==> config.mk <==
export PLATFORM = ihp-sg13g2
export DESIGN_NAME = odometer_beat_counter
export DESIGN_NICKNAME = d
export VERILOG_FILES = /design/src/rtl/odometer_beat_counter_pkg.sv /design/src/rtl/beat_deglitch.sv /design/src/rtl/odometer_beat_counter.sv
export SDC_FILE = /design/constraint.sdc
export NUM_CORES = 1
export LEC_CHECK = 0
export BUFFER_PORTS_ARGS = -buffer_cell sg13g2_buf_2
export CORE_MARGIN = 17
export CORE_UTILIZATION = 63
export CTS_CLUSTER_DIAMETER = 80
export DETAILED_ROUTE_END_ITERATION = 8
export GPL_TIMING_DRIVEN = 0
export PLACE_DENSITY = 0.87
export SLEW_MARGIN = 30
export SYNTH_ARGS = -nofsm -noshare
export SYNTH_HDL_FRONTEND = slang
export SYNTH_HIERARCHICAL = 1
export SYNTH_SLANG_ARGS = --single-unit
==> constraint.sdc <==
create_clock -name CLK -period 2.4 [get_ports CLK]
set_input_delay 0.48 -clock CLK [delete_from_list [all_inputs] [get_ports CLK]]
set_output_delay 0.48 -clock CLK [all_outputs]
set_load 0.05 [all_outputs]
==> src/rtl/odometer_beat_counter_pkg.sv <==
// Shared types and helpers for the ring-oscillator odometer measurement stage.
// Holds the measurement FSM encoding, default sizing and the saturating increment.
package odometer_pkg;

   typedef enum logic [1:0] {
      IDLE = 2'd0,
      ARM  = 2'd1,
      MEAS = 2'd2,
      FIN  = 2'd3
   } odo_state_e;

   localparam int CNT_W_DEF    = 16;
   localparam int NB_W_DEF     = 4;
   localparam int DEGLITCH_DEF = 2;

   // Increment that sticks at the all-ones value of a width-bit counter.
   function automatic logic [31:0] sat_inc(input logic [31:0] val, input int unsigned width);
      logic [31:0] maxv;
      if (width >= 32'd32) begin
         maxv = 32'hFFFF_FFFF;
      end else begin
         maxv = (32'd1 << width) - 32'd1;
      end
      if (val >= maxv) begin
         return maxv;
      end else begin
         return val + 32'd1;
      end
   endfunction

endpackage

==> src/rtl/beat_deglitch.sv <==
// Synchronizes the raw STRESS ROSC beat into the REF clock domain, filters short
// glitches and flags each rising edge of the filtered beat.
module beat_deglitch #(
   parameter int DEGLITCH = 2
) (
   input  logic CLK,
   input  logic RST,
   input  logic STRESS_IN,
   output logic FILT,
   output logic EDGE
);

   logic                s0_r;
   logic                s1_r;
   logic [DEGLITCH-1:0] hist_r;
   logic [DEGLITCH:0]   hist_ext_s;
   logic                filt_r;
   logic                filt_d_r;
   logic                stable_s;

   assign hist_ext_s = {hist_r, s1_r};
   assign stable_s   = (hist_r == {DEGLITCH{s1_r}});

   // Two-flop synchronizer, sample history and filtered level.
   always_ff @(posedge CLK) begin
      if (RST) begin
         s0_r     <= 1'b0;
         s1_r     <= 1'b0;
         hist_r   <= '0;
         filt_r   <= 1'b0;
         filt_d_r <= 1'b0;
      end else begin
         s0_r     <= STRESS_IN;
         s1_r     <= s0_r;
         hist_r   <= hist_ext_s[DEGLITCH-1:0];
         filt_d_r <= filt_r;
         if (stable_s && (s1_r != filt_r)) begin
            filt_r <= s1_r;
         end else begin
            filt_r <= filt_r;
         end
      end
   end

   assign FILT = filt_r;
   assign EDGE = filt_r & ~filt_d_r;

endmodule

==> src/rtl/odometer_beat_counter.sv <==
// Counts REF clock cycles over a programmable number of filtered STRESS beat periods;
// the saturating result is the odometer degradation readout.
module odometer_beat_counter
   import odometer_pkg::*;
#(
   parameter int CNT_W    = CNT_W_DEF,
   parameter int NB_W     = NB_W_DEF,
   parameter int DEGLITCH = DEGLITCH_DEF
) (
   input  logic             CLK,
   input  logic             RST,
   input  logic             START,
   input  logic [NB_W-1:0]  NUM_BEATS,
   input  logic             STRESS_IN,
   output logic             BUSY,
   output logic             DONE,
   output logic [CNT_W-1:0] COUNT,
   output logic             OVF
);

   localparam logic [CNT_W-1:0] CNT_MAX = '1;
   localparam logic [NB_W-1:0]  NB_ONE  = NB_W'(1'b1);

   odo_state_e       state_r;
   logic             busy_r;
   logic             done_r;
   logic [CNT_W-1:0] count_r;
   logic             ovf_out_r;
   logic [CNT_W-1:0] cnt_r;
   logic             ovf_r;
   logic [NB_W-1:0]  nb_r;
   logic [NB_W-1:0]  rem_r;
   logic [NB_W-1:0]  nb_start_s;
   logic [CNT_W-1:0] cnt_inc_s;
   logic             at_max_s;
   logic             filt_s;
   logic             edge_s;
   logic             unused_filt_s;

   beat_deglitch #(
      .DEGLITCH (DEGLITCH)
   ) u_deglitch (
      .CLK       (CLK),
      .RST       (RST),
      .STRESS_IN (STRESS_IN),
      .FILT      (filt_s),
      .EDGE      (edge_s)
   );

   assign unused_filt_s = filt_s;
   assign cnt_inc_s     = CNT_W'(sat_inc(32'(cnt_r), CNT_W));
   assign at_max_s      = (cnt_r == CNT_MAX);

   // A zero beat request still measures one full period.
   always_comb begin
      nb_start_s = NUM_BEATS;
      if (NUM_BEATS == '0) begin
         nb_start_s = NB_ONE;
      end else begin
         nb_start_s = NUM_BEATS;
      end
   end

   // Measurement FSM, cycle counter and registered result.
   always_ff @(posedge CLK) begin
      if (RST) begin
         state_r   <= IDLE;
         busy_r    <= 1'b0;
         done_r    <= 1'b0;
         count_r   <= '0;
         ovf_out_r <= 1'b0;
         cnt_r     <= '0;
         ovf_r     <= 1'b0;
         nb_r      <= '0;
         rem_r     <= '0;
      end else begin
         done_r <= 1'b0;
         case (state_r)
            IDLE: begin
               if (START) begin
                  nb_r    <= nb_start_s;
                  busy_r  <= 1'b1;
                  state_r <= ARM;
               end
            end
            // The arming edge only opens the window; it is not a counted period.
            ARM: begin
               if (edge_s) begin
                  cnt_r   <= '0;
                  ovf_r   <= 1'b0;
                  rem_r   <= nb_r;
                  state_r <= MEAS;
               end
            end
            MEAS: begin
               cnt_r <= cnt_inc_s;
               if (at_max_s) begin
                  ovf_r <= 1'b1;
               end
               if (edge_s) begin
                  rem_r <= rem_r - NB_ONE;
                  if (rem_r == NB_ONE) begin
                     count_r   <= cnt_inc_s;
                     ovf_out_r <= ovf_r | at_max_s;
                     done_r    <= 1'b1;
                     state_r   <= FIN;
                  end
               end
            end
            FIN: begin
               busy_r  <= 1'b0;
               state_r <= IDLE;
            end
            default: begin
               busy_r  <= 1'b0;
               state_r <= IDLE;
            end
         endcase
      end
   end

   assign BUSY  = busy_r;
   assign DONE  = done_r;
   assign COUNT = count_r;
   assign OVF   = ovf_out_r;

endmodule

== Word-level counts from Yosys, hierarchy flattened ==
Index checks and enable logic that the tools add are counted.

* Equality and inequality tests: 12
* Reduce and logical (&&, ||, !) cells: 13
* Bitwise logic cells: 5
* Magnitude comparators: 1
* $add $sub $neg: 2
* Muxes and demuxes: 18

{| class="wikitable"
|+ Operators with widths
! cell !! count
|-
| 2-to-1 mux 16 bit || 2
|-
| one-hot mux 16 bit (2 select lines) || 1
|-
| adder 16 x 1 -> 16 bit, second input constant || 1
|-
| == test 16 bit, second input constant || 1
|-
| >= comparator 16 bit, second input constant || 1
|-
| 2-to-1 mux 4 bit || 3
|-
| != test 2 bit, second input constant || 5
|-
| AND reduction 3 bit || 3
|-
| 2-to-1 mux 2 bit || 4
|-
| one-hot mux 2 bit (4 select lines) || 1
|-
| one-hot mux 4 bit (2 select lines) || 1
|-
| AND reduction 2 bit || 3
|-
| == test 2 bit, second input constant || 2
|-
| == test 4 x 1 -> 1 bit, second input constant || 1
|-
| zero test 4 bit || 1
|-
| 2-to-1 mux 1 bit || 4
|-
| one-hot mux 1 bit (2 select lines) || 2
|-
| AND reduction 4 bit || 1
|-
| nonzero test 2 bit || 2
|-
| subtractor 4 x 1 -> 4 bit, second input constant || 1
|-
| NOT 1 bit || 3
|-
| OR reduction 3 bit || 1
|-
| == test 2 x 1 -> 1 bit, second input constant || 1
|-
| == test 2 bit || 1
|-
| 5 further kinds || 5
|}

* Output and inout bits: 19
* Input port bits: 8
* Bits in registers: 52
* Word-level logic and storage cells: 65

== Logic depth before layout (Yosys ltp) ==
Gate-level depths: netlist of the first run.

* Word-level depth: 4
* Mapped depth: 8
* Gate-level depth less buffers: 6

== By module ==
The synthesis of the first run kept the hierarchy.

{| class="wikitable"
|+ Modules (own cells, without submodules)
! module !! times used !! area each (µm²) !! cells an instance !! sequential area each (µm²)
|-
| odometer_beat_counter || 1 || 4492.3 || 292 || 2253.5
|-
| beat_deglitch || 1 || 402.8 || 17 || 293.9
|}

== Worst setup path before layout of the first run ==
Ideal clock, no wire load.

* Path type: reg2reg
* Start point: reg cnt_r[1]
* End point: reg ovf_r
* Path slack: 1.124 ns
* Setup time: 0.126 ns
* Period minus slack after synthesis: 1.276 ns
* Buffers on the path: 1
* Data required time: 2.274 ns
* Stages on the path, launching flop included: 7
* Arrival: 1.150 ns
* Path through: dfrbpq_1 nand4_1 or4_1 nor2_2 buf_8 a21oi_2 nor3_2

* Cells in the longest elaborated chain, start to end: 3

{| class="wikitable"
|+ Ends and longest elaborated chain
! element !! RTL line !! source
|-
| start, declared || odometer_beat_counter.sv:29 || <nowiki>logic [CNT_W-1:0] cnt_r;</nowiki>
|-
| start signal, assigned || odometer_beat_counter.sv:96 || <nowiki>cnt_r <= cnt_inc_s;</nowiki>
|-
| == test 16 bit || odometer_beat_counter.sv:52 || <nowiki>assign at_max_s = (cnt_r == CNT_MAX);</nowiki>
|-
| != test 2 bit (no line) || n/a ||
|-
| AND reduction 3 bit (no line) || n/a ||
|-
| end signal, assigned || odometer_beat_counter.sv:73 || <nowiki>ovf_r <= 1'b0;</nowiki>
|-
| end signal, assigned || odometer_beat_counter.sv:90 || <nowiki>ovf_r <= 1'b0;</nowiki>
|-
| end signal, assigned || odometer_beat_counter.sv:98 || <nowiki>ovf_r <= 1'b1;</nowiki>
|-
| end, declared || odometer_beat_counter.sv:30 || <nowiki>logic ovf_r;</nowiki>
|}

Every way passes these cells.
A chain may end at the register's enable or synchronous reset.

== Worst setup path after layout of the first run ==
* Start point: reg state_r[1]
* End point: reg count_r[3], in the netlist COUNT[3]

* Cells in the longest elaborated chain, start to end: 2

{| class="wikitable"
|+ Ends and longest elaborated chain
! element !! RTL line !! source
|-
| start, declared || odometer_beat_counter.sv:24 || <nowiki>odo_state_e state_r;</nowiki>
|-
| start signal, assigned || odometer_beat_counter.sv:67 || <nowiki>state_r <= IDLE;</nowiki>
|-
| start signal, assigned || odometer_beat_counter.sv:83 || <nowiki>state_r <= ARM;</nowiki>
|-
| start signal, assigned || odometer_beat_counter.sv:92 || <nowiki>state_r <= MEAS;</nowiki>
|-
| == test 2 bit || odometer_beat_counter.sv:78 || <nowiki>case (state_r)</nowiki>
|-
| AND reduction 3 bit (no line) || n/a ||
|-
| end signal, assigned || odometer_beat_counter.sv:103 || <nowiki>count_r <= cnt_inc_s;</nowiki>
|-
| end, declared || odometer_beat_counter.sv:27 || <nowiki>logic [CNT_W-1:0] count_r;</nowiki>
|}

Every way passes these cells.

==> summary.txt, run 1 <==
STA
  • Max-fanout violation count: 0
  • Fin. Hold Viols: 0
  • Fin crit period: 1.90 ns
  • Period utilization: 79.2%
  • Skew final: 0.00697 ns
  • Max Fclk: 526 MHz
  • Slew headroom: 83.8%
  • RSZ-0062 raised after global routing: no
  • Worst Max-Slew Pin Slew: 0.406 ns
  • Final setup TNS: 0 ns
  • Number of max-slew violations in the final report: 0
  • Setup-failing EPs final: 0

GRT
  • First-pass GRT wire length: 14700 um
  • Largest net degree at the start of global routing: 9
  • Initial antenna violation count: 0
  • GRT Total Usage: 8.87%
  • Overflow after GRT: 0
  • Number of global-route vias before repair: 2435

Route
  • DR DRC count: 0
  • WL Metal2: 4560 um
  • Final ANT Viol Nets: 0
  • WL Metal3: 3820 um
  • Vias per inst: 6.03
  • Via Count: 2492
  • First drt pass iteration count: 4
  • WL/cell: 22.1 um
  • Initial drt markers: 152
  • DR WL Metal4: 709 um
  • Final wirelength: 9110 um

Worst setup path
  • Worst Reg-to-Reg Cells: 11
  • R2r setup slk: 0.50 ns
  • WP data required: 2.51 ns
  • CP endpoint kind: register
  • CP Data Arrival Time: 2.01 ns
  • Critical Path Source Type: register
  • Worst r2r src: state_r[1]
  • Worst R2R End: COUNT[3]
  • Crit Path Max Fanout: 8
  • Crit path kind: register to register

Power and ir drop
  • Switching Share: 13.8%
  • Combinational share of power: 2.9%
  • P_sw: 0.000214 W
  • Leak Pwr: 122 nW
  • Worst IR drop on VDD: 2760 uV
  • Clock share of power: 20.8%
  • Cell-internal power: 0.00133 W
  • Sequential share of power: 76.3%
  • PwrDens: 269 mW/mm2

CTS
  • Hold-fix buffers at CTS: 0
  • Num CTS Buffers: 9
  • Post-CTS setup buffers: 0
  • Clock root buffer: buf_4
  • H-tree depth: 3
  • TritonCTS clock tree: done
  • Clk buf depth: 2
  • Clock Pin Slew Worst Setup and Hold Paths: 0.05 ns
  • Clock latency on the worst-skew pair: 0.23 ns
  • Post-CTS sizing: 0
  • Clk sink count: 52

Status
  • Status: finished, final reports clean

Yosys
  • Count of state elements after synthesis: 52
  • Post-synthesis cell area: 0.00490 mm2
  • Synth Instances: 309
  • Post-synthesis sequential area ratio: 52.0%
  • Synthesized area per cell: 15.8 um2
  • Unique masters post-synth: 31
  • YS warnings: 4

Cells and area
  • Layout area overhead: 17.6%
  • Fin util: 78.8%
  • ANT cells: 0
  • Share of layout cells above drive strength 1: 11.9%
  • Nets@finish: 419
  • Most frequent cells in the layout: 52 x dfrbpq_1, 52 x tiehi, 43 x o21ai_1

Place
  • GP Congestion: 0.496
  • DP HPWL: 7200 um
  • I/O Buffers: 26

Floorplanning
  • I/O pin count: 27
  • Tap Cells: 0
  • Die Y: 122 um
  • Die area: 0.0149 mm2
  • Core Rows: 22
  • Die W: 122 um
  • Initial core utilization: 67.0%
  • Core ar.: 0.00730 mm2

Min path
  • Hold endpoint: u_deglitch/s1_r
  • Hold Startpoint: u_deglitch/s0_r
  • Min-Delay Path Depth: 1
  • Hold crit path type: register to register

Flow run
  • Max-Cap Viols: 0
==> stage by stage <==
stage               worst slack (ns)  hold slack [ns]  cell area, um2  instances  total power (W)
global route                   0.319            0.296            5760        413          0.00159
global placement               0.875            0.251            5490        385          0.00124
finish                         0.500            0.279            5760        413          0.00155
detailed placement             0.535            0.259            5600        400          0.00124
CTS                            0.516            0.282            5760        413          0.00155
floorplan                       1.12            0.243            5260        359          0.00123
==> registers in the layout, summed over array words and instances (netlist names) <==
name	flops
COUNT	16
cnt_r	16
nb_r	4
rem_r	4
state_r	2
u_deglitch/hist_r	2
BUSY	1
DONE	1
OVF	1
ovf_r	1
u_deglitch/FILT	1
u_deglitch/filt_d_r	1
u_deglitch/s0_r	1
u_deglitch/s1_r	1
==> worst max-delay path, stage by stage, from the launching register on <==
cell and delay, ns:
dfrbpq_1 0.26, nand2b_1 0.08, buf_2 0.09, buf_1 0.15
nor3_1 0.21, and4_1 0.21, buf_2 0.10, buf_1 0.20
buf_2 0.15, buf_1 0.17, o21ai_1 0.10, nor2_1 0.06
==> logic make-up after synthesis <==
logic type | share of synthesized area, %
compound gates | 16.3
xor+xnor | 1.78
buf+inv | 4.23
flops | 52.0
mux | 0.371
other cells | 0.297
simple gates | 24.9
==> cells in the mapped netlist (all sizes together) <==
cell type	instances	area share [%]
o21ai	43	8.0
nor3	21	4.0
and2	8	1.5
inv	8	0.89
nand2b	4	0.74
and4	2	0.59
nand3b	1	0.26
nor2	37	5.6
nor4	9	2.2
nand4	6	1.3
xnor2	3	0.89
a22oi	3	0.66
xor2	3	0.89
nand3	13	2.4
dfrbpq	52	52
nor2b	10	1.9
buf	16	3.3
or2	2	0.37
a21o	2	0.52
mux2	1	0.37
a21oi	37	7.2
or4	1	0.30
nand2	25	3.7
tiehi	2	0.30
==> worst max-delay path by stage <==
stage / from / end / cells after the start
2_1_floorplan: cnt_r[1] / ovf_r / 6
3_3_place_gp: RST / COUNT[0] / 6
3_5_place_dp: state_r[1] / COUNT[1] / 11
4_1_cts: state_r[1] / COUNT[1] / 11
5_1_grt: state_r[1] / COUNT[3] / 11
6_report: state_r[1] / COUNT[3] / 11
==> metal layers <==
metal / vias to the layer above / track usage, % / part of all wire (%)
Metal1: 1278 / - / -
Metal3: 143 / 13.3 / 42
Metal2: 1069 / 23.3 / 50
Metal4: 2 / 0.0320 / 7.8
Metal5: - / 0 / 0.30
==> area by class of cell <==
| cell class | instances | area, um2 |
|---|---|---|
| buffer | 16 | 163 |
| clock buffer | 9 | 131 |
| clock inverter | 4 | 21.8 |
| fill | 320 | 1550 |
| inverter | 8 | 43.5 |
| multi-input combinational | 231 | 2130 |
| sequential | 52 | 2550 |
| tie | 52 | 377 |
| timing repair buffer | 41 | 345 |
==> power by group through the flow <==
stage	clock network [W]	logic, W	registers, W
finish	0.000322	0.0000450	0.00118
global route	0.000360	0.0000513	0.00118
CTS	0.000330	0.0000433	0.00118
detailed placement	0	0.0000433	0.00120
global placement	0	0.0000402	0.00120
floorplan	0	0.0000263	0.00120
No activity file was read; power rests on OpenSTA's default activity.
==> run 2: changes to the inputs <==
--- a/config.mk
+++ b/config.mk
@@ -5,13 +5,14 @@
 export SDC_FILE = /design/constraint.sdc
 export NUM_CORES = 1
 export LEC_CHECK = 0
+export ABC_AREA = 1
 export BUFFER_PORTS_ARGS = -buffer_cell sg13g2_buf_2
 export CORE_MARGIN = 17
-export CORE_UTILIZATION = 63
+export CORE_UTILIZATION = 53
 export CTS_CLUSTER_DIAMETER = 80
 export DETAILED_ROUTE_END_ITERATION = 8
 export GPL_TIMING_DRIVEN = 0
-export PLACE_DENSITY = 0.87
+export PLACE_DENSITY = 0.78
 export SLEW_MARGIN = 30
 export SYNTH_ARGS = -nofsm -noshare
 export SYNTH_HDL_FRONTEND = slang
==> constraint.sdc (replaced) <==
create_clock -name CLK -period 1.74 [get_ports CLK]
set_input_delay 0.348 -clock CLK [delete_from_list [all_inputs] [get_ports CLK]]
set_output_delay 0.348 -clock CLK [all_outputs]
set_load 0.05 [all_outputs]
==> run 2 against run 1 <==
Non-clock buffer count increased by 17; critical path depth increased by 3; maximum frequency increased by 14%; worst setup slack got worse by 0.42 ns; critical endpoint is now cnt_r[0].
==> summary.txt, run 2 <==
Power and ir drop
  • Switching Share: 17.3%
  • Combinational share of power: 7.3%
  • Cell-internal power: 0.00189 W
  • Sequential share of power: 72.5%
  • PwrDens: 391 mW/mm2
  • Leak Pwr: 198 nW
  • Worst IR drop on VDD: 6690 uV
  • P_sw: 0.000396 W
  • Clock share of power: 20.2%

STA
  • Period utilization: 95.4%
  • Worst Max-Slew Pin Slew: 0.254 ns
  • Fin. Hold Viols: 0
  • Fin crit period: 1.66 ns
  • Post-route setup slack: 0.0797 ns
  • Max Fclk: 602 MHz
  • Number of max-slew violations in the final report: 0
  • Hold_ws: 0.265 ns
  • Skew final: 0.00472 ns
  • RSZ-0062 raised after global routing: yes
  • Max-fanout violation count: 0
  • Slew headroom: 89.9%
  • Setup-failing EPs final: 0

Yosys
  • Count of state elements after synthesis: 52
  • Largest area contributor in the netlist: dfrbpq_1
  • Synth top cells by count: 52 x dfrbpq_1, 43 x nand2_1, 28 x nor2_1
  • Top cell type's share of synthesized area: 53.4%
  • Synthesized area per cell: 16.2 um2
  • Synth Instances: 295
  • Most numerous cell in the Yosys netlist: dfrbpq_1
  • Post-synthesis cell area: 0.00477 mm2
  • Post-synthesis sequential area ratio: 53.4%
  • Top post-synthesis cells by area: dfrbpq_1 53%, nand2_1 6.5%, o21ai_1 5.1%
  • YS warnings: 4
  • Unique masters post-synth: 26
  • Post-synth top flop: dfrbpq_1

CTS
  • Clk sink count: 52
  • H-tree depth: 3
  • Clk buf depth: 2
  • Num CTS Buffers: 9
  • Clock latency on the worst-skew pair: 0.23 ns
  • TritonCTS clock tree: done
  • Hold-fix buffers at CTS: 0
  • Clock root buffer: buf_4
  • Clock Pin Slew Worst Setup and Hold Paths: 0.05 ns

Worst setup path
  • Crit Path Max Fanout: 4
  • Slowest cell on crit path: dfrbpq_2
  • Crit-path cells: inv_4 > nor3_2 > nand4_1 > buf_2 > nor3_2 > nand4_1 > nor3_2 > nand3_1 > buf_4 > buf_16 > buf_2 > nand2_2 > nand2_2 > a21oi_1
  • Crit path kind: register to register
  • CP Data Arrival Time: 1.77 ns
  • Worst Reg-to-Reg Cells: 14
  • R2r setup slk: 0.08 ns
  • CP dominant cell by count: nor3_2
  • CP endpoint kind: register
  • WP data required: 1.85 ns
  • Critical Path Source Type: register
  • CP max stage delay: 0.21 ns

GRT
  • First-pass GRT wire length: 13200 um
  • GRT Total Usage: 7.16%
  • Number of global-route vias before repair: 2242
  • Largest net degree at the start of global routing: 9
  • Overflow after GRT: 0
  • Initial antenna violation count: 0

Route
  • Final wirelength: 8130 um
  • Via Count: 2142
  • Final ANT Viol Nets: 0
  • DR DRC count: 0
  • Vias per inst: 5.11
  • First drt pass iteration count: 4
  • WL/cell: 19.4 um
  • Initial drt markers: 167

Floorplanning
  • Die area: 0.0166 mm2
  • Initial core utilization: 55.6%
  • I/O pin count: 27
  • Core ar.: 0.00858 mm2
  • Core Rows: 24
  • Tap Cells: 0
  • Die Y: 129 um
  • Die W: 129 um

Min path
  • Hold crit path type: input pin to register
  • Min-Delay Path Depth: 2

Place
  • Dpl ws: -0.460 ns
  • I/O Buffers: 26
  • GP Congestion: 0.455
  • DP HPWL: 5980 um

Flow run
  • Max-Cap Viols: 0

Cells and area
  • Most frequent cells in the layout: 52 x tiehi, 48 x dfrbpq_1, 42 x nand2_1
  • Nets@finish: 425
  • Layout area overhead: 22.8%
  • ANT cells: 0
  • Share of layout cells above drive strength 1: 21.7%
  • Commonest non-fill, non-tap cell in the layout: tiehi

Status
  • Status: finished, final reports clean
[run 2: through the flow]
stage	instances	area [um2]	TNS [ns]	util, %	total power [W]
after global placement	371	5370	-2.90	62.6	0.00183
after detailed placement	384	5460	-8.57	63.7	0.00184
after CTS	417	5780	0	67.4	0.00230
final	419	5860	0	68.3	0.00229
after floorplan	345	5130	0	-	0.00179
after global routing	419	5860	-0.560	68.3	0.00236
[run 2: routing by layer]
layer | up-vias | wire (um) | track usage, %
Metal1 | 1192 | - | -
Metal2 | 914 | 4620 | 18.8
Metal3 | 34 | 3280 | 10.5
Metal4 | 2 | 229 | 0.287
Metal5 | - | 7 | 0
[run 2: critical path: cells and delay by family, from the launching register on]
kind | cells | cell delay, ns
and+or+nand+nor | 8 | 0.81
buffers and inverters | 5 | 0.44
DFF | 1 | 0.21
AOI/OAI and AO/OA | 1 | 0.07
[run 2: cell type report]
type | instances | area (um2)
Inverter | 24 | 138
Fill cell | 422 | 2720
Multi-Input combinational cell | 204 | 1960
Sequential cell | 52 | 2550
Clock buffer | 9 | 131
Buffer | 13 | 142
Clock inverter | 4 | 21.8
Tie cell | 52 | 377
Timing Repair Buffer | 61 | 535
[run 2: repair_timing]
action	CTS	global route
pin swaps	6	8
setup buffers	20	6
endpoints found under the setup margin	31	34
resized for setup	6	12
[run 2: cell families after synthesis]
family | Yosys count | synth area share [%]
DFF | 52 | 53.4
AOI/OAI and AO/OA | 59 | 12.6
buffers and inverters | 37 | 5.78
other | 2 | 0.304
and+or+nand+nor | 134 | 24.6
xor gates and xnor gates | 11 | 3.35
[run 2: path summary, 6_finish.rpt]
| kind | end | start |
|---|---|---|
| setup / recovery | cnt_r[0] | cnt_r[2] |
| hold / removal | u_deglitch/s0_r | STRESS_IN |
| setup reg to reg | cnt_r[0] | cnt_r[2] |
| hold reg to reg | u_deglitch/s1_r | u_deglitch/s0_r |
[run 2: power groups by stage]
stage          Sequential, W  Clock, W  Combinational, W
5_1_grt              0.00166  0.000518          0.000188
4_1_cts              0.00166  0.000476          0.000166
2_1_floorplan        0.00168         0          0.000101
3_5_place_dp         0.00168         0          0.000162
6_report             0.00166  0.000462          0.000167
3_3_place_gp         0.00168         0          0.000145
==> run 3: changes to the inputs <==
--- a/config.mk
+++ b/config.mk
@@ -13,6 +13,7 @@
 export DETAILED_ROUTE_END_ITERATION = 8
 export GPL_TIMING_DRIVEN = 0
 export PLACE_DENSITY = 0.78
+export RECOVER_POWER = 25
 export SLEW_MARGIN = 30
 export SYNTH_ARGS = -nofsm -noshare
 export SYNTH_HDL_FRONTEND = slang
==> run 3 against run 2 <==
Maximum frequency is essentially flat; combinational power hardly changed; core utilization fell by 0.17 points; sequential share of layout area increased by 0.11 points; largest power group unchanged.
==> summary.txt, run 3 (synthesized netlist as in run 2, its figures left out) <==
Worst setup path
  • Slowest cell on crit path: dfrbpq_2
  • CP Data Arrival Time: 1.77 ns
  • WP data required: 1.85 ns
  • CP max stage delay: 0.21 ns
  • Crit-path cells: inv_4 > nor3_2 > nand4_1 > buf_2 > nor3_2 > nand4_1 > nor3_2 > nand3_1 > buf_4 > buf_16 > buf_2 > nand2_2 > nand2_2 > a21oi_1
  • Crit Path Max Fanout: 4
  • Critical Path Source Type: register
  • CP dominant cell by count: nor3_2
  • Crit path kind: register to register
  • CP endpoint kind: register

CTS
  • H-tree depth: 3
  • Clk sink count: 52
  • TritonCTS clock tree: done
  • Hold-fix buffers at CTS: 0
  • Num CTS Buffers: 9
  • Clock latency on the worst-skew pair: 0.23 ns
  • Clock root buffer: buf_4
  • Clk buf depth: 2
  • Clock Pin Slew Worst Setup and Hold Paths: 0.05 ns

GRT
  • Initial antenna violation count: 0
  • Number of global-route vias before repair: 2242
  • Largest net degree at the start of global routing: 9
  • GRT Total Usage: 7.16%
  • Overflow after GRT: 0
  • First-pass GRT wire length: 13200 um

Cells and area
  • Commonest non-fill, non-tap cell in the layout: tiehi
  • Most frequent cells in the layout: 52 x tiehi, 48 x dfrbpq_1, 43 x buf_1
  • Share of layout cells above drive strength 1: 20.3%
  • Nets@finish: 425
  • ANT cells: 0
  • Layout area overhead: 22.5%
  • Fin area: 0.00584 mm2
  • Fin cells: 419

STA
  • RSZ-0062 raised after global routing: yes
  • Worst Max-Slew Pin Slew: 0.253 ns
  • Hold_ws: 0.264 ns
  • Period utilization: 95.3%
  • Slew headroom: 89.9%
  • Skew final: 0.00471 ns
  • Fin crit period: 1.66 ns
  • Fin. Hold Viols: 0
  • Max Fclk: 603 MHz
  • Setup-failing EPs final: 0
  • Max-fanout violation count: 0
  • Number of max-slew violations in the final report: 0

Power and ir drop
  • Switching Share: 17.3%
  • Sequential share of power: 72.5%
  • Cell-internal power: 0.00189 W
  • Worst IR drop on VDD: 6690 uV
  • PwrDens: 391 mW/mm2
  • Clock share of power: 20.2%
  • P_sw: 0.000396 W
  • Combinational share of power: 7.3%
  • Leak Pwr: 197 nW

Route
  • DR DRC count: 0
  • WL/cell: 19.4 um
  • Final ANT Viol Nets: 0
  • Via Count: 2144
  • First drt pass iteration count: 4
  • Initial drt markers: 158
  • Final wirelength: 8140 um
  • Vias per inst: 5.12

Floorplanning
  • Die W: 129 um
  • Die area: 0.0166 mm2
  • Core ar.: 0.00858 mm2
  • I/O pin count: 27
  • Core Rows: 24
  • Initial core utilization: 55.6%
  • Tap Cells: 0
  • Die Y: 129 um

Place
  • DP HPWL: 5980 um
  • Dpl cell area: 0.00546 mm2
  • GP Congestion: 0.455
  • Placed insts: 384
  • I/O Buffers: 26

Min path
  • Hold crit path type: input pin to register

Status
  • Status: finished, final reports clean

Flow run
  • Max-Cap Viols: 0
[run 3: timing repair]
item | in CTS | in global routing
setup buffers | 20 | 6
pin swaps | 6 | 8
resized for setup | 6 | 12
endpoints found under the setup margin | 31 | 34
[run 3: final timing paths]
check                           cells after the start       startpoint  slack [ns]         endpoint
worst min-delay path                                2        STRESS_IN        0.26  u_deglitch/s0_r
worst max register to register                     14         cnt_r[2]        0.08         cnt_r[0]
worst max-delay path                               14         cnt_r[2]        0.08         cnt_r[0]
worst min register to register                      1  u_deglitch/s0_r        0.27  u_deglitch/s1_r
[run 3: power by group through the flow]
stage	clock network (W)	registers, W	logic (W)
2_1_floorplan	0	0.00168	0.000101
3_3_place_gp	0	0.00168	0.000145
3_5_place_dp	0	0.00168	0.000162
4_1_cts	0.000476	0.00166	0.000166
5_1_grt	0.000518	0.00166	0.000187
6_report	0.000462	0.00166	0.000166
[run 3: through the flow]
step / util, % / setup TNS [ns] / setup slack [ns] / total power, W
final: 68.1 / 0 / 0.0811 / 0.00229
after global routing: 68.1 / -0.560 / -0.0648 / 0.00236
after CTS: 67.4 / 0 / 0.000833 / 0.00230
after detailed placement: 63.7 / -8.57 / -0.460 / 0.00184
after global placement: 62.6 / -2.90 / -0.138 / 0.00183
after floorplan: - / 0 / 0.0971 / 0.00179
[run 3: cell type report]
type	count	area [um2]
flip-flops and latches	52	2550
inverters	24	136
repair buffers	61	530
fillers	427	2740
plain buffers	13	142
tie cells	52	377
multi-input cells	204	1950
clock inverters	4	21.8
clock buffers	9	131
[run 3: worst max-delay path, delay by kind of cell, from the launching register on]
family	cells	cell delay (ns)
flops	1	0.21
buf+inv	5	0.44
simple gates	8	0.81
compound gates	1	0.07
[run 3: per-layer routing]
layer / vias to the layer above / global-route usage [%] / wire length [um]
Metal1: 1192 / - / -
Metal2: 915 / 18.8 / 4630
Metal3: 35 / 10.5 / 3270
Metal4: 2 / 0.287 / 232
Metal5: - / 0 / 6
